This design was run with a modified .lib file in place of the original IHP SG13G2 PDK's. Gate delays, capacitances and power were changed (see the excerpt below), so these are not the results of the original IHP SG13G2. The PDK's .lef, .gds and wire RC files are unchanged.

File: src/rtl/glitch_sequencer_pkg.sv
// Shared definitions for the glitch sequencer: state encodings and the
// default downstream reset length (must match glitch_reset's reset length).
package glitch_sequencer_pkg;

    localparam int GLITCH_SEQ_RESET_TIME = 32;

    typedef enum logic [2:0] {
        GLITCH_SEQ_IDLE   = 3'd0,
        GLITCH_SEQ_RESET  = 3'd1,
        GLITCH_SEQ_WAIT   = 3'd2,
        GLITCH_SEQ_DELAY  = 3'd3,
        GLITCH_SEQ_GLITCH = 3'd4,
        GLITCH_SEQ_DONE   = 3'd5
    } glitch_seq_state_e;

endpackage

File: src/rtl/glitch_counter.sv
// Phase counter: clear/enable controlled, saturating up-count, terminal-count
// flag when the count has reached target-1 (i.e. the last cycle of the phase).
module glitch_counter #(
    parameter int WIDTH = 32
) (
    input  logic             clk_in,
    input  logic             rst,
    input  logic             clear,
    input  logic             enable,
    input  logic [WIDTH-1:0] target,
    output logic             tc
);

    logic [WIDTH-1:0] count_q;
    logic [WIDTH-1:0] count_d;

    // Next count: clear wins, otherwise advance and hold at all-ones.
    always_comb begin
        count_d = count_q;
        if (clear) begin
            count_d = '0;
        end else if (enable && (count_q != {WIDTH{1'b1}})) begin
            count_d = count_q + WIDTH'(1);
        end
    end

    // Count register.
    always_ff @(posedge clk_in) begin
        if (rst) begin
            count_q <= '0;
        end else begin
            count_q <= count_d;
        end
    end

    // Zero-length phases are skipped by the FSM, so target is never 0 here.
    assign tc = (count_q == (target - WIDTH'(1)));

endmodule

File: src/rtl/glitch_sequencer.sv
// Timing controller for one glitch attempt.
//
//   state  | meaning
//   IDLE   | waiting for start; operands latched on accept
//   RESET  | one-cycle rst_en pulse to glitch_reset
//   WAIT   | RESET_TIME cycles while the target is held in reset
//   DELAY  | programmed delay after reset release
//   GLITCH | glitch_o high for the programmed width
//   DONE   | one-cycle done pulse, then back to IDLE
module glitch_sequencer
    import glitch_sequencer_pkg::*;
#(
    parameter int RESET_TIME = GLITCH_SEQ_RESET_TIME,
    parameter int DELAY_W    = 32,
    parameter int WIDTH_W    = 16
) (
    input  logic               clk_in,
    input  logic               rst,
    input  logic               start,
    input  logic [DELAY_W-1:0] delay,
    input  logic [WIDTH_W-1:0] width,
    output logic               rst_en,
    output logic               glitch_o,
    output logic               busy,
    output logic               done
);

    glitch_seq_state_e  state_q, state_d;
    logic [DELAY_W-1:0] delay_q, delay_d;
    logic [WIDTH_W-1:0] width_q, width_d;
    logic               rst_en_q, glitch_q, busy_q, done_q;
    logic               cnt_clear, cnt_enable, cnt_tc;
    logic [DELAY_W-1:0] cnt_target;

    // Next state, operand latching and counter control.
    always_comb begin
        state_d    = state_q;
        delay_d    = delay_q;
        width_d    = width_q;
        cnt_clear  = 1'b1;
        cnt_enable = 1'b0;
        cnt_target = DELAY_W'(RESET_TIME);
        unique case (state_q)
            GLITCH_SEQ_IDLE: begin
                if (start) begin
                    delay_d = delay;
                    width_d = width;
                    state_d = GLITCH_SEQ_RESET;
                end
            end
            GLITCH_SEQ_RESET: begin
                state_d = GLITCH_SEQ_WAIT;
            end
            GLITCH_SEQ_WAIT: begin
                cnt_enable = 1'b1;
                cnt_clear  = cnt_tc;
                if (cnt_tc) begin
                    if (delay_q != '0)      state_d = GLITCH_SEQ_DELAY;
                    else if (width_q != '0) state_d = GLITCH_SEQ_GLITCH;
                    else                    state_d = GLITCH_SEQ_DONE;
                end
            end
            GLITCH_SEQ_DELAY: begin
                cnt_target = delay_q;
                cnt_enable = 1'b1;
                cnt_clear  = cnt_tc;
                if (cnt_tc) begin
                    state_d = (width_q != '0) ? GLITCH_SEQ_GLITCH : GLITCH_SEQ_DONE;
                end
            end
            GLITCH_SEQ_GLITCH: begin
                cnt_target = DELAY_W'(width_q);
                cnt_enable = 1'b1;
                cnt_clear  = cnt_tc;
                if (cnt_tc) begin
                    state_d = GLITCH_SEQ_DONE;
                end
            end
            GLITCH_SEQ_DONE: begin
                state_d = GLITCH_SEQ_IDLE;
            end
            default: begin
                state_d = GLITCH_SEQ_IDLE;
            end
        endcase
    end

    // State, operands and outputs; outputs are decoded from the next state so
    // they are registered yet line up with the state they describe.
    always_ff @(posedge clk_in) begin
        if (rst) begin
            state_q  <= GLITCH_SEQ_IDLE;
            delay_q  <= '0;
            width_q  <= '0;
            rst_en_q <= 1'b0;
            glitch_q <= 1'b0;
            busy_q   <= 1'b0;
            done_q   <= 1'b0;
        end else begin
            state_q  <= state_d;
            delay_q  <= delay_d;
            width_q  <= width_d;
            rst_en_q <= (state_d == GLITCH_SEQ_RESET);
            glitch_q <= (state_d == GLITCH_SEQ_GLITCH);
            busy_q   <= (state_d != GLITCH_SEQ_IDLE);
            done_q   <= (state_d == GLITCH_SEQ_DONE);
        end
    end

    glitch_counter #(
        .WIDTH (DELAY_W)
    ) u_counter (
        .clk_in (clk_in),
        .rst    (rst),
        .clear  (cnt_clear),
        .enable (cnt_enable),
        .target (cnt_target),
        .tc     (cnt_tc)
    );

    assign rst_en   = rst_en_q;
    assign glitch_o = glitch_q;
    assign busy     = busy_q;
    assign done     = done_q;

endmodule

File: config.mk
export PLATFORM = ihp-sg13g2
export DESIGN_NAME = glitch_sequencer
export DESIGN_NICKNAME = d
export VERILOG_FILES = /design/src/rtl/glitch_sequencer_pkg.sv /design/src/rtl/glitch_counter.sv /design/src/rtl/glitch_sequencer.sv
export SDC_FILE = /design/constraint.sdc
export NUM_CORES = 1
export LEC_CHECK = 0
export ABC_CLOCK_PERIOD_IN_PS = 7300
export CORE_ASPECT_RATIO = 1.2
export CORE_UTILIZATION = 48
export CTS_CLUSTER_SIZE = 4
export DETAILED_ROUTE_END_ITERATION = 8
export DONT_BUFFER_PORTS = 1
export HOLD_SLACK_MARGIN = 0.03
export LIB_FILES = /design/modified/sg13g2_stdcell_typ_1p20V_25C.lib
export SYNTH_ARGS = -nofsm -noshare
export SYNTH_HDL_FRONTEND = slang
export SYNTH_HIERARCHICAL = 1
export SYNTH_SLANG_ARGS = --single-unit
File: constraint.sdc
create_clock -name clk_in -period 7.3 [get_ports clk_in]
set_input_delay 1.46 -clock clk_in [delete_from_list [all_inputs] [get_ports clk_in]]
set_output_delay 1.46 -clock clk_in [all_outputs]
set_load 0.03 [all_outputs]
File: ihp-sg13g2_excerpts/config.mk
# From ihp-sg13g2/config.mk (excerpt)
# A value set with ?= is a default, which the design's own settings replace.
export DONT_USE_CELLS += \
sg13g2_lgcp_1 \
sg13g2_sighold \
sg13g2_slgcp_1 \
sg13g2_dfrbp_2
export IO_PLACER_V ?= Metal2
export IO_PLACER_H ?= Metal3
export CORE_MARGIN ?= 17.5
export PLACE_DENSITY ?= 0.65
export MIN_ROUTING_LAYER    ?= Metal2
export MAX_ROUTING_LAYER    ?= Metal5
File: ihp-sg13g2_excerpts/tech.lef
# From ihp-sg13g2/lef/sg13g2_tech.lef (excerpt)
LAYER Metal2
  TYPE ROUTING ;
  DIRECTION VERTICAL ;
  PITCH 0.48 ;
  WIDTH 0.20 ;
END Metal2
LAYER Metal3
  TYPE ROUTING ;
  DIRECTION HORIZONTAL ;
  PITCH 0.42 ;
  WIDTH 0.20 ;
END Metal3
LAYER Metal4
  TYPE ROUTING ;
  DIRECTION VERTICAL ;
  PITCH 0.48 ;
  WIDTH 0.20 ;
END Metal4
LAYER Metal5
  TYPE ROUTING ;
  DIRECTION HORIZONTAL ;
  PITCH 0.42 ;
  WIDTH 0.20 ;
END Metal5
# From ihp-sg13g2/lef/sg13g2_stdcell.lef (excerpt)
SITE CoreSite
  CLASS CORE ;
  SIZE 0.48 BY 3.78 ;
END CoreSite
File: ihp-sg13g2_excerpts/setRC.tcl
# From ihp-sg13g2/setRC.tcl (excerpt)
# kohm/um and pF/um, for estimates until the routed wires are extracted.
set_layer_rc -layer Metal2 -resistance 2.53519E-03 -capacitance 1.69121E-04
set_layer_rc -layer Metal3 -resistance 1.54329E-03 -capacitance 1.82832E-04
set_layer_rc -layer Metal4 -resistance 6.31424E-04 -capacitance 1.66454E-04
set_layer_rc -layer Metal5 -resistance 6.84051E-04 -capacitance 8.57431E-05
set_wire_rc -signal -resistance 2.07259E-03 -capacitance 1.73072E-04
set_wire_rc -clock -resistance 2.48603E-03 -capacitance 1.44812E-04
File: ihp-sg13g2_excerpts/modified/cells.lib
/* Modified .lib (not the original IHP SG13G2 values) */
/* An excerpt, not the whole library; the values are the modified ones that the flow read. Cells:
   for some kinds of gate, the type with the most total area after synthesis. Some cells of the
   worst setup path after layout are included. Delay tables are given for some arcs of that path,
   cut to the rows and columns near its slews and loads. Where several tables fit an arc's edges,
   the slowest sets its delay; tables that set no delay on this path are left out. The other tables
   are samples, cut to their first index points. Everything else is left out. */
/* /design/modified/sg13g2_stdcell_typ_1p20V_25C.lib (modified) */
library (sg13g2_stdcell_typ_1p20V_25C) {
  delay_model : table_lookup;
  capacitive_load_unit (1,pf);
  leakage_power_unit : "1pW";
  time_unit : "1ns";
  voltage_unit : "1V";
  nom_voltage : 1.2;
  power_lut_template (POWER_7x7ds1) {
    variable_1 : input_transition_time;
    variable_2 : total_output_net_capacitance;
  }
  lu_table_template (TIMING_DELAY_7x7ds1) {
    variable_1 : input_net_transition;
    variable_2 : total_output_net_capacitance;
  }
  power_lut_template (passive_POWER_7x1ds1) {
    variable_1 : input_transition_time;
  }
  cell (sg13g2_a21o_1) {
    area : 12.7008;
    pin (X) {
      direction : "output";
      function : "((A1*A2)+B1)";
      max_capacitance : 0.3;
      timing () {
        related_pin : "A1";
        timing_sense : positive_unate;
        timing_type : combinational;
        when : "!B1";
        cell_fall (TIMING_DELAY_7x7ds1) {
          index_1 ("0.0186, 0.0966, 0.174, 0.3294");
          index_2 ("0.001, 0.0234");
          values ( \
            "0.167497, 0.283319", \
            "0.221883, 0.338939", \
            "0.258445, 0.378707", \
            "0.311682, 0.438602" \
          );
        }
      }
    }
    pin (A1) {
      direction : "input";
      capacitance : 0.00230994;
    }
    pin (A2) {
      direction : "input";
      capacitance : 0.00238624;
    }
    pin (B1) {
      direction : "input";
      capacitance : 0.00223689;
    }
  }
  cell (sg13g2_a21oi_1) {
    area : 9.072;
    cell_leakage_power : 50.3699;
    pin (Y) {
      direction : "output";
      function : "!((A1*A2)+B1)";
      max_capacitance : 0.3;
      internal_power () {
        related_pin : "B1";
        rise_power (POWER_7x7ds1) {
          index_1 ("0.0186, 0.0966");
          index_2 ("0.001, 0.0234, 0.039");
          values ( \
            "0.00335127, 0.00401991, 0.00395823", \
            "0.00326244, 0.00364802, 0.00371979" \
          );
        }
      }
    }
    pin (A1) {
      direction : "input";
      capacitance : 0.00256183;
    }
    pin (A2) {
      direction : "input";
      capacitance : 0.00259207;
    }
    pin (B1) {
      direction : "input";
      capacitance : 0.00244655;
    }
  }
  cell (sg13g2_and2_1) {
    area : 9.072;
    cell_leakage_power : 111.464;
    pin (X) {
      direction : "output";
      function : "(A*B)";
      max_capacitance : 0.3;
      timing () {
        related_pin : "B";
        timing_sense : positive_unate;
        timing_type : combinational;
        cell_fall (TIMING_DELAY_7x7ds1) {
          index_1 ("0.0186, 0.0966");
          index_2 ("0.001, 0.0234");
          values ( \
            "0.114287, 0.219415", \
            "0.181101, 0.288332" \
          );
        }
      }
    }
    pin (A) {
      direction : "input";
      capacitance : 0.0020849;
    }
    pin (B) {
      direction : "input";
      capacitance : 0.00207962;
    }
  }
  cell (sg13g2_buf_1) {
    area : 7.2576;
    cell_leakage_power : 79.4282;
    pin (X) {
      direction : "output";
      function : "A";
      max_capacitance : 0.3;
      timing () {
        related_pin : "A";
        timing_sense : positive_unate;
        timing_type : combinational;
        cell_fall (TIMING_DELAY_7x7ds1) {
          index_1 ("0.0966, 0.174");
          index_2 ("0.0234, 0.039, 0.0648");
          values ( \
            "0.231682, 0.288649, 0.382276", \
            "0.266446, 0.323591, 0.417467" \
          );
        }
      }
    }
    pin (A) {
      direction : "input";
      capacitance : 0.00183335;
    }
  }
  cell (sg13g2_dfrbpq_1) {
    area : 48.9888;
    cell_leakage_power : 250.153;
    pin (Q) {
      direction : "output";
      function : "IQ";
      max_capacitance : 0.3;
      timing () {
        related_pin : "CLK";
        timing_sense : non_unate;
        timing_type : rising_edge;
        cell_rise (TIMING_DELAY_7x7ds1) {
          index_1 ("0.0186, 0.0966, 0.174");
          index_2 ("0.001, 0.0234");
          values ( \
            "0.256352, 0.363352", \
            "0.317968, 0.425911", \
            "0.360065, 0.46781" \
          );
        }
      }
    }
    pin (CLK) {
      direction : "input";
      capacitance : 0.00188338;
      internal_power () {
        rise_power (passive_POWER_7x1ds1) {
          index_1 ("0.0186, 0.0966, 0.174");
          values ( \
            "0.0161283, 0.0155643, 0.0156029" \
          );
        }
      }
    }
    pin (D) {
      direction : "input";
      capacitance : 0.000965342;
    }
    pin (RESET_B) {
      direction : "input";
      capacitance : 0.00345893;
    }
    ff (IQ,IQN) {
      clear : "RESET_B'";
      clocked_on : "CLK";
      next_state : "D";
    }
  }
  cell (sg13g2_inv_1) {
    area : 5.4432;
    cell_leakage_power : 46.6224;
    pin (Y) {
      direction : "output";
      function : "!(A)";
      max_capacitance : 0.3;
      timing () {
        related_pin : "A";
        timing_sense : negative_unate;
        timing_type : combinational;
        cell_fall (TIMING_DELAY_7x7ds1) {
          index_1 ("0.0966, 0.174, 0.3294, 0.6408");
          index_2 ("0.001, 0.0234, 0.039");
          values ( \
            "0.0607168, 0.18031, 0.237887", \
            "0.0771224, 0.232399, 0.300143", \
            "0.0978712, 0.310345, 0.397736", \
            "0.126326, 0.425481, 0.543891" \
          );
        }
      }
    }
    pin (A) {
      direction : "input";
      capacitance : 0.00246601;
    }
  }
  cell (sg13g2_mux2_1) {
    area : 18.144;
    cell_leakage_power : 120.706;
    pin (X) {
      direction : "output";
      function : "(!S*A0)+(S*A1)";
      max_capacitance : 0.3;
      timing () {
        related_pin : "A0";
        timing_sense : positive_unate;
        timing_type : combinational;
        cell_rise (TIMING_DELAY_7x7ds1) {
          index_1 ("0.0186, 0.0966");
          index_2 ("0.001, 0.0234");
          values ( \
            "0.0824283, 0.156109", \
            "0.119481, 0.193509" \
          );
        }
      }
    }
    pin (A0) {
      direction : "input";
      capacitance : 0.00214102;
    }
    pin (A1) {
      direction : "input";
      capacitance : 0.00222115;
    }
    pin (S) {
      direction : "input";
      capacitance : 0.00388874;
    }
  }
  cell (sg13g2_nand2_1) {
    area : 7.2576;
    cell_leakage_power : 67.4338;
    pin (Y) {
      direction : "output";
      function : "!(A*B)";
      max_capacitance : 0.3;
      internal_power () {
        related_pin : "B";
        rise_power (POWER_7x7ds1) {
          index_1 ("0.0186, 0.0966, 0.174");
          index_2 ("0.001, 0.0234, 0.039");
          values ( \
            "0.00295395, 0.00317737, 0.00314", \
            "0.00272294, 0.00297123, 0.0029791", \
            "0.00289911, 0.00287784, 0.00293404" \
          );
        }
      }
    }
    pin (A) {
      direction : "input";
      capacitance : 0.00207787;
    }
    pin (B) {
      direction : "input";
      capacitance : 0.00214425;
    }
  }
  cell (sg13g2_nand3_1) {
    area : 9.072;
    pin (Y) {
      direction : "output";
      function : "!(A*B*C)";
      max_capacitance : 0.3;
      timing () {
        related_pin : "B";
        timing_sense : negative_unate;
        timing_type : combinational;
        cell_fall (TIMING_DELAY_7x7ds1) {
          index_1 ("0.174, 0.3294");
          index_2 ("0.001, 0.0234");
          values ( \
            "0.144655, 0.381916", \
            "0.179313, 0.46279" \
          );
        }
      }
    }
    pin (A) {
      direction : "input";
      capacitance : 0.00207343;
    }
    pin (B) {
      direction : "input";
      capacitance : 0.00216683;
    }
    pin (C) {
      direction : "input";
      capacitance : 0.002145;
    }
  }
  cell (sg13g2_nor2_1) {
    area : 7.2576;
    cell_leakage_power : 52.2418;
    pin (Y) {
      direction : "output";
      function : "!(A+B)";
      max_capacitance : 0.3;
    }
    pin (A) {
      direction : "input";
      capacitance : 0.00282783;
    }
    pin (B) {
      direction : "input";
      capacitance : 0.00271473;
    }
  }
  cell (sg13g2_nor4_2) {
    area : 21.7728;
    pin (Y) {
      direction : "output";
      function : "!(A+B+C+D)";
      max_capacitance : 0.6;
      timing () {
        related_pin : "D";
        timing_sense : negative_unate;
        timing_type : combinational;
        cell_rise (TIMING_DELAY_7x7ds1) {
          index_1 ("0.0186, 0.0966");
          index_2 ("0.001, 0.0468, 0.078");
          values ( \
            "0.0859269, 0.469081, 0.723982", \
            "0.119421, 0.504433, 0.760319" \
          );
        }
      }
    }
    pin (A) {
      direction : "input";
      capacitance : 0.00535576;
    }
    pin (B) {
      direction : "input";
      capacitance : 0.00531696;
    }
    pin (C) {
      direction : "input";
      capacitance : 0.00527502;
    }
    pin (D) {
      direction : "input";
      capacitance : 0.00514659;
    }
  }
  cell (sg13g2_o21ai_1) {
    area : 9.072;
    cell_leakage_power : 60.7872;
    pin (Y) {
      direction : "output";
      function : "!((A1+A2)*B1)";
      max_capacitance : 0.3;
      timing () {
        related_pin : "A2";
        timing_sense : negative_unate;
        timing_type : combinational;
        cell_rise (TIMING_DELAY_7x7ds1) {
          index_1 ("0.3294, 0.6408");
          index_2 ("0.001, 0.0234");
          values ( \
            "0.261436, 0.66432", \
            "0.344517, 0.859547" \
          );
        }
      }
    }
    pin (A1) {
      direction : "input";
      capacitance : 0.00222522;
    }
    pin (A2) {
      direction : "input";
      capacitance : 0.0022048;
    }
    pin (B1) {
      direction : "input";
      capacitance : 0.00211836;
    }
  }
  cell (sg13g2_or4_1) {
    area : 14.5152;
    cell_leakage_power : 67.0189;
    pin (X) {
      direction : "output";
      function : "(A+B+C+D)";
      max_capacitance : 0.3;
      timing () {
        related_pin : "A";
        timing_sense : positive_unate;
        timing_type : combinational;
        cell_fall (TIMING_DELAY_7x7ds1) {
          index_1 ("0.0966, 0.174");
          index_2 ("0.0234, 0.039, 0.0648");
          values ( \
            "0.485119, 0.552806, 0.65286", \
            "0.516733, 0.58385, 0.684912" \
          );
        }
      }
    }
    pin (A) {
      direction : "input";
      capacitance : 0.00188913;
    }
    pin (B) {
      direction : "input";
      capacitance : 0.00182292;
    }
    pin (C) {
      direction : "input";
      capacitance : 0.001799;
    }
    pin (D) {
      direction : "input";
      capacitance : 0.00173907;
    }
  }
  cell (sg13g2_tiehi) {
    area : 7.2576;
    cell_leakage_power : 41.2269;
    pin (L_HI) {
      direction : "output";
      function : "1";
    }
  }
  cell (sg13g2_xnor2_1) {
    area : 14.5152;
    cell_leakage_power : 175.29;
    pin (Y) {
      direction : "output";
      function : "!(A^B)";
      max_capacitance : 0.3;
      timing () {
        related_pin : "A";
        timing_sense : non_unate;
        timing_type : combinational;
        cell_rise (TIMING_DELAY_7x7ds1) {
          index_1 ("0.0186, 0.0966, 0.174");
          index_2 ("0.001, 0.0234");
          values ( \
            "0.0652753, 0.223698", \
            "0.0983254, 0.2623", \
            "0.118857, 0.29564" \
          );
        }
      }
    }
    pin (A) {
      direction : "input";
      capacitance : 0.00477852;
    }
    pin (B) {
      direction : "input";
      capacitance : 0.00432506;
    }
  }
}
The following results are with the modified .lib, not the original.
* Word level (Yosys, flattened, before mapping)
Cells that the tools add are included.
Cells by class: add/sub/neg operators 2, equal/unequal tests 9, muxes and demuxes 10, reduce and logical (&&, ||, !) cells 8
Operators with widths (number):
- one-hot mux 32 bit (2 select lines) | 1
- adder 32 x 1 -> 32 bit, second input constant | 1
- equality test 32 bit | 1
- != test 32 bit, second input constant | 1
- nonzero test 32 bit | 1
- subtractor 32 x 1 -> 32 bit, second input constant | 1
- nonzero test 16 bit | 1
- two-way mux 3 bit | 5
- one-hot mux 3 bit (5 select lines) | 1
- equality test 3 bit, second input constant | 3
- equality test 3 x 1 -> 1 bit, second input constant | 2
- equality test 3 x 2 -> 1 bit, second input constant | 2
- logical NOT 3 bit | 1
- two-way mux 1 bit | 3
- nonzero test 3 bit | 1
- OR reduction 3 bit | 1
- AND reduction 2 bit | 1
- OR reduction 2 bit | 1
- logical AND 1 bit | 1
Word-level totals: register bits 87, input bits 51, output and inout bits 4, logic and storage cells 37

* Depth between registers and ports, before layout
depth after elaboration 7, depth in mapped cells 20, depth with buffers taken out 16

* Modules after synthesis
Netlist, hierarchy kept.
Modules (own cells, without submodules):
- glitch_sequencer | times used 1, cells an instance 320, area each 4981.7 µm², seq. area each 2694.4 µm²
- glitch_counter | times used 1, cells an instance 329, area each 4746.4 µm², seq. area each 1567.6 µm²

* Worst setup path before layout
OpenSTA, ideal clock, no wires.
path type register to register, from register state_q[1], to register busy_q (netlist: busy), setup time 0.228 ns, arrival 4.204 ns, required time 7.072 ns, path slack 2.868 ns, cell stages (with the launch flop) 17, buffers on the path 2, clock period less this slack 4.432 ns, cell sequence dfrbpq_1 -> nor2_1 -> and2_1 -> buf_2 -> buf_1 -> a22oi_1 -> or4_1 -> nor4_2 -> nand2_2 -> or4_1 -> a221oi_1 -> nand4_1 -> nor4_2 -> inv_1 -> a221oi_1 -> a21o_1 -> nand3b_1
On the way: word-level cells in the longest chain between the ends 7, elaborated cells between the ends (all ways) 14, those cells by class add/sub: 1; eq/ne: 5; mux: 6; reduce/logical: 2
Ends and longest elaborated chain:
- start: declaration | line glitch_sequencer.sv:28 | glitch_seq_state_e state_q, state_d;
- start signal: assignment | line glitch_sequencer.sv:100 | state_q <= state_d;
- equality test 3 bit / equality test 3 x 2 -> 1 bit (equally long branches) | line glitch_sequencer.sv:43 | unique case (state_q)
- one-hot mux 32 bit (2 select lines) * | line glitch_sequencer.sv:43
- via cnt_target[5] | line glitch_sequencer.sv:33 | logic [DELAY_W-1:0] cnt_target;
- subtractor 32 x 1 -> 32 bit * | line glitch_counter.sv:37 | assign tc = (count_q == (target - WIDTH'(1)));
- equality test 32 bit * | line glitch_counter.sv:37
- via cnt_tc | line glitch_sequencer.sv:32 | logic cnt_clear, cnt_enable, cnt_tc;
- two-way mux 3 bit (on tied branches) | line glitch_sequencer.sv:75, glitch_sequencer.sv:57, glitch_sequencer.sv:67
- one-hot mux 3 bit (5 select lines) * | line glitch_sequencer.sv:43
- nonzero test 3 bit * | line glitch_sequencer.sv:105 | busy_q <= (state_d != GLITCH_SEQ_IDLE);
- end signal: assignment | line glitch_sequencer.sv:105
- end: declaration | line glitch_sequencer.sv:31 | logic rst_en_q, glitch_q, busy_q, done_q;
The timed path passes the listed nets; every way through them passes the cells marked *. A chain may end at the register's enable or synchronous reset.

* Final worst setup path
from register state_q[2], to register u_counter.count_q[19]
On the way: word-level cells in the longest chain between the ends 6, elaborated cells between the ends (all ways) 11, those cells by class add/sub: 1; eq/ne: 4; mux: 3; reduce/logical: 3
Ends and longest elaborated chain:
- equality test 3 bit / equality test 3 x 2 -> 1 bit (equally long branches) | line glitch_sequencer.sv:43
- one-hot mux 32 bit (2 select lines) * | line glitch_sequencer.sv:43
- via cnt_target[0] | line glitch_sequencer.sv:33
- subtractor 32 x 1 -> 32 bit * | line glitch_counter.sv:37
- equality test 32 bit * | line glitch_counter.sv:37
- via cnt_tc | line glitch_sequencer.sv:32
- two-way mux 1 bit * | line glitch_sequencer.sv:43
- via cnt_clear | line glitch_sequencer.sv:32
- OR reduction 2 bit (no line) *
- end signal: assignment | line glitch_counter.sv:32 | count_q <= count_d;
- end: declaration | line glitch_counter.sv:14 | logic [WIDTH-1:0] count_q;
Marked as above.

* The excerpt's cells in the synthesized netlist
Instances and area:
- dfrbpq_1 | number 87, area of all instances 4262.0 µm²
- nand2_1 | number 111, area of all instances 805.6 µm²
- a21oi_1 | number 57, area of all instances 517.1 µm²
- xnor2_1 | number 30, area of all instances 435.5 µm²
- nor2_1 | number 51, area of all instances 370.1 µm²
- and2_1 | number 28, area of all instances 254.0 µm²
- inv_1 | number 43, area of all instances 234.1 µm²
- nor4_2 | number 10, area of all instances 217.7 µm²
- buf_1 | number 25, area of all instances 181.4 µm²
- nand3_1 | number 19, area of all instances 172.4 µm²
- or4_1 | number 10, area of all instances 145.2 µm²
- o21ai_1 | number 13, area of all instances 117.9 µm²
- mux2_1 | number 6, area of all instances 108.9 µm²
- a21o_1 | number 6, area of all instances 76.2 µm²
- tiehi | number 2, area of all instances 14.5 µm²
- other types (22) | number 151, area of all instances 1815.5 µm²
- total | number 649, area of all instances 9728.1 µm²

* Worst setup path after layout, arc by arc
Loads are pin plus wire capacitance. Wire resistance can move a delay away from a plain table lookup.
Start of the path: path type register to register, clock arrival at the launching flip-flop 0.4893 ns
Arc by arc:
- dfrbpq_1 | arc CLK to Q, transitions rise to rise, input wire delay 0.0000 ns, input slew 0.0499 ns, fanout 6, load 0.0204 pF, arc delay 0.3738 ns, output arrival 0.8631 ns
- nor2b_1 | arc A to Y, transitions rise to fall, input wire delay 0.0001 ns, input slew 0.1474 ns, fanout 3, load 0.0104 pF, arc delay 0.1231 ns, output arrival 0.9863 ns
- and2_1 | arc B to X, transitions fall to fall, input wire delay 0.0001 ns, input slew 0.0863 ns, fanout 3, load 0.0139 pF, arc delay 0.2340 ns, output arrival 1.2204 ns
- buf_1 | arc A to X, transitions fall to fall, input wire delay 0.0001 ns, input slew 0.0990 ns, fanout 8, load 0.0280 pF, arc delay 0.2494 ns, output arrival 1.4699 ns
- buf_1 | arc A to X, transitions fall to fall, input wire delay 0.0005 ns, input slew 0.1516 ns, fanout 8, load 0.0322 pF, arc delay 0.2886 ns, output arrival 1.7590 ns
- a22oi_1 | arc A2 to Y, transitions fall to rise, input wire delay 0.0002 ns, input slew 0.1732 ns, fanout 1, load 0.0036 pF, arc delay 0.2302 ns, output arrival 1.9894 ns
- inv_1 | arc A to Y, transitions rise to fall, input wire delay 0.0000 ns, input slew 0.1669 ns, fanout 6, load 0.0193 pF, arc delay 0.1998 ns, output arrival 2.1892 ns
- or4_1 | arc A to X, transitions fall to fall, input wire delay 0.0002 ns, input slew 0.1566 ns, fanout 7, load 0.0284 pF, arc delay 0.5309 ns, output arrival 2.7204 ns
- nor4_2 | arc C to Y, transitions fall to rise, input wire delay 0.0002 ns, input slew 0.1920 ns, fanout 6, load 0.0271 pF, arc delay 0.4113 ns, output arrival 3.1319 ns
- nand4_1 | arc B to Y, transitions rise to fall, input wire delay 0.0005 ns, input slew 0.3928 ns, fanout 4, load 0.0154 pF, arc delay 0.4528 ns, output arrival 3.5852 ns
- o21ai_1 | arc A2 to Y, transitions fall to rise, input wire delay 0.0001 ns, input slew 0.3635 ns, fanout 1, load 0.0044 pF, arc delay 0.3334 ns, output arrival 3.9187 ns
- nand3_1 | arc B to Y, transitions rise to fall, input wire delay 0.0000 ns, input slew 0.2492 ns, fanout 1, load 0.0028 pF, arc delay 0.1820 ns, output arrival 4.1007 ns
- a21o_1 | arc A1 to X, transitions fall to fall, input wire delay 0.0000 ns, input slew 0.1164 ns, fanout 1, load 0.0061 pF, arc delay 0.2580 ns, output arrival 4.3588 ns
- nor4_2 | arc D to Y, transitions fall to rise, input wire delay 0.0000 ns, input slew 0.0671 ns, fanout 5, load 0.0245 pF, arc delay 0.3033 ns, output arrival 4.6621 ns
- inv_1 | arc A to Y, transitions rise to fall, input wire delay 0.0006 ns, input slew 0.3631 ns, fanout 2, load 0.0083 pF, arc delay 0.1735 ns, output arrival 4.8362 ns
- nand2_1 | arc A to Y, transitions fall to rise, input wire delay 0.0001 ns, input slew 0.1304 ns, fanout 1, load 0.0023 pF, arc delay 0.0806 ns, output arrival 4.9169 ns
- or2_1 | arc B to X, transitions rise to rise, input wire delay 0.0000 ns, input slew 0.0636 ns, fanout 6, load 0.0224 pF, arc delay 0.2184 ns, output arrival 5.1353 ns
- buf_1 | arc A to X, transitions rise to rise, input wire delay 0.0004 ns, input slew 0.1589 ns, fanout 6, load 0.0239 pF, arc delay 0.2733 ns, output arrival 5.4089 ns
- buf_1 | arc A to X, transitions rise to rise, input wire delay 0.0005 ns, input slew 0.1697 ns, fanout 8, load 0.0344 pF, arc delay 0.3257 ns, output arrival 5.7351 ns
- buf_1 | arc A to X, transitions rise to rise, input wire delay 0.0008 ns, input slew 0.2381 ns, fanout 8, load 0.0332 pF, arc delay 0.3440 ns, output arrival 6.0799 ns
- nor3_1 | arc A to Y, transitions rise to fall, input wire delay 0.0005 ns, input slew 0.2307 ns, fanout 1, load 0.0030 pF, arc delay 0.1311 ns, output arrival 6.2115 ns
End of the path: arrival 6.2115 ns, required time 7.5497 ns, path slack 1.3382 ns

The following results are with the modified .lib, not the original.
==> results.md <==
- Status: finished with violations
- Failing checks: fanout limit
- Final Hold Vio Count: 0
- Area Overhead vs Synth: 14.14%
- Register area share after synthesis: 43.81%
- Maximum capacitance violations: 0
- CTS Buffer Depth: 2
- Pre-antenna DRT Iters: 4
- Most common library cells after synthesis: 111 x nand2_1, 87 x dfrbpq_1, 57 x a21oi_1, 51 x nor2_1, 43 x inv_1
- Hold-fix buffers, CTS: 0
- Crit Reg-Reg Endpoint: u_counter/count_q[19]
- Pwr dens: 163.5 nW/um^2
- DRC errors left: 0
- Final Cycle Share: 81.67%
- Peak per-stage delay on the critical path: 0.53 ns
- Arr. time, crit path: 6.21 ns
- Worst slew pin tran: 0.4209 ns
- Worst Hold Class: flop to flop
- CTS tree: done
- Die extent in y: 191.0 um
- # resized after CTS: 0
- Post-route insts no fill: 755
- Fmax: 167.7 MHz
- Synth Area per Inst: 14.99 um^2
- WP buf/inv: 7
- Max Slew Vio Count: 0
- Reg-to-reg slack, setup: 1.34 ns
- First-pass GRT wire length: 29290 um
- Ys flop type: dfrbpq_1
- Worst-Skew Late Latency: 0.49 ns
- Area share of the largest cell type after synthesis: 43.81%
- Via count: 4587
- Dominant cell type by area after synthesis: dfrbpq_1
- Hold Startpoint: width_q[9]
- Clock Root Buffer: buf_8
- Routed WL per cell: 24.03 um
- P_leak: 0.4001 uW
- Vias in the first global route: 4640
- Clock Sinks: 87
- Yosys warning total: 4
- Post-Route WL: 18140 um
- Row cnt: 40
- Buffers added on ports: 0
- Post-detail-place hpwl: 14590 um
- Antenna-violating nets left: 0
- Share of layout cells above drive strength 1: 5.430%
- RSZ-0062 raised after global routing: false
- Final Setup Violations: 0
- Most common cell in the synthesized netlist: nand2_1
- Starting Density: 49.65%
- TritonCTS Buffers: 17
- Largest net degree at the start of global routing: 54
- Clock-pin slew on the worst setup and hold paths: 0.05 ns
- Synthesized flop and latch total: 87
- Area contributors post-synth: dfrbpq_1 44%, nand2_1 8.3%, a21oi_1 5.3%
- RD Place Congestion: 0.5079
- 1st-iter DRT viols: 328
- Crit-path max FO: 8
- Htree depth: 4
- N_diodes: 0
- Slew headroom: 83.21%
- Initial antenna violation count: 0
- Pins over their fanout limit: 1
- Worst setup SP type: flop
- I/O Pins: 55
- Die Footprint: 31500 um^2
- Placed Cells: 729
- Setup crit end kind: flop
- Worst-case vdd ir drop: 2.349 mV
- Nets: 799
- Total Routing Usage GR: 8.164%
- Skew final: 0.02771 ns
- Setup Buffers After CTS: 0
- Crit path kind: flop to flop
- Total gr overflow: 0
- WP data required: 7.55 ns
- Mapped Cells: 649
- Synthesized cell area: 9729 um^2
- Tap Count: 0
- Yosys cell types: 37
- CP delay by family, top: simple AND/OR/NAND/NOR gates
- Crit path depth: 20
- Worst r2r path cells: 20
- Reg2reg start: state_q[2]
- Worst-path cell chain: nor2b_1 > and2_1 > buf_1 > buf_1 > a22oi_1 > inv_1 > or4_1 > nor4_2 > nand4_1 > o21ai_1 > nand3_1 > a21o_1 > nor4_2 > inv_1 > nand2_1 > or2_1 > buf_1 > buf_1 > buf_1 > nor3_1
- Worst Hold Endpoint: width_q[9]
- Vias per cell: 6.075
- Die Width: 165.0 um
- Crit path top cell by count: buf_1
- Core Region: 19600 um^2
- Crit-path slowest cell: or4_1
- Hold path depth: 2
- TNS Setup: 0 ns
- Shortest period the worst path allows: 5.962 ns
==> metrics by stage <==
stage          util (%)  area [um^2]  total power [uW]  worst slack [ns]  hold WS [ns]
2_1_floorplan         -        10350              1045             2.868        0.4821
3_3_place_gp      52.43        10270              1056             1.717        0.5078
3_5_place_dp      52.43        10270              1058             1.438        0.5142
4_1_cts           56.67        11100              1824             1.409        0.5367
5_1_grt           56.67        11100              1867            0.5893        0.5839
6_report          56.67        11100              1815             1.338        0.5382
==> state kept, by name (all words and copies together) (netlist names) <==
name               count
state_q                3
done                   1
delay_q               32
rst_en                 1
glitch_o               1
u_counter/count_q     32
width_q               16
busy                   1
==> cells by family (layout without fill, tap and decap cells) <==
group	after synthesis	after routing	share of synthesized area, %
AND/OR/NAND/NOR	323	323	30.90
AO/OA/AOI/OAI	99	99	10.03
flip-flops	87	87	43.81
buffers and inverters	74	95	5.092
XOR/XNOR	57	57	8.505
multiplexers	7	7	1.511
other	2	87	0.1492
==> worst max path at each step <==
| stage | start | end | slack (ns) |
|---|---|---|---|
| 3_5_place_dp | state_q[0] | u_counter/count_q[19] | 1.44 |
| 5_1_grt | state_q[1] | u_counter/count_q[19] | 0.59 |
| 3_3_place_gp | state_q[0] | u_counter/count_q[19] | 1.72 |
| 6_report | state_q[2] | u_counter/count_q[19] | 1.34 |
| 4_1_cts | state_q[0] | u_counter/count_q[19] | 1.41 |
| 2_1_floorplan | state_q[1] | busy | 2.87 |
==> worst min-delay path: stages, from the launching register on <==
cell and delay, ns:
dfrbpq_1 0.32, nand2_1 0.07, a21oi_1 0.11
==> cell usage in the layout (no fill, tap or decap), types with 10 or more instances in the layout <==
cell type and instances:
xnor2_1 30, nor3_1 21, dfrbpq_1 87, nor2_1 51, buf_16 16, nand3b_1 12
o21ai_1 13, and2_1 28, xor2_1 27, inv_1 43, a21oi_1 57, a22oi_1 19
nand4_1 17, nor4_2 10, buf_1 26, tiehi 87, nand2_1 111, nand3_1 19
nor4_1 17, or4_1 10
==> layout make-up <==
cell class,instances,area (um^2)
clock buffer,26,831.0
fill,1085,8491
inverter,43,234.1
multi-input combinational,486,4957
sequential,87,4262
tie,87,631.4
timing repair buffer,26,188.7
==> report_power, final <==
group | switching, uW | internal, uW
combinational | 30.0 | 31.4
clock | 126 | 646
sequential | 11.4 | 971
==> per-layer routing <==
metal / wire [um] / track usage (%)
Metal5: 0 / 0
Metal2: 9762 / 20.76
Metal3: 7698 / 12.63
Metal4: 679 / 0.01418
Power figures use the tool's default switching activity.
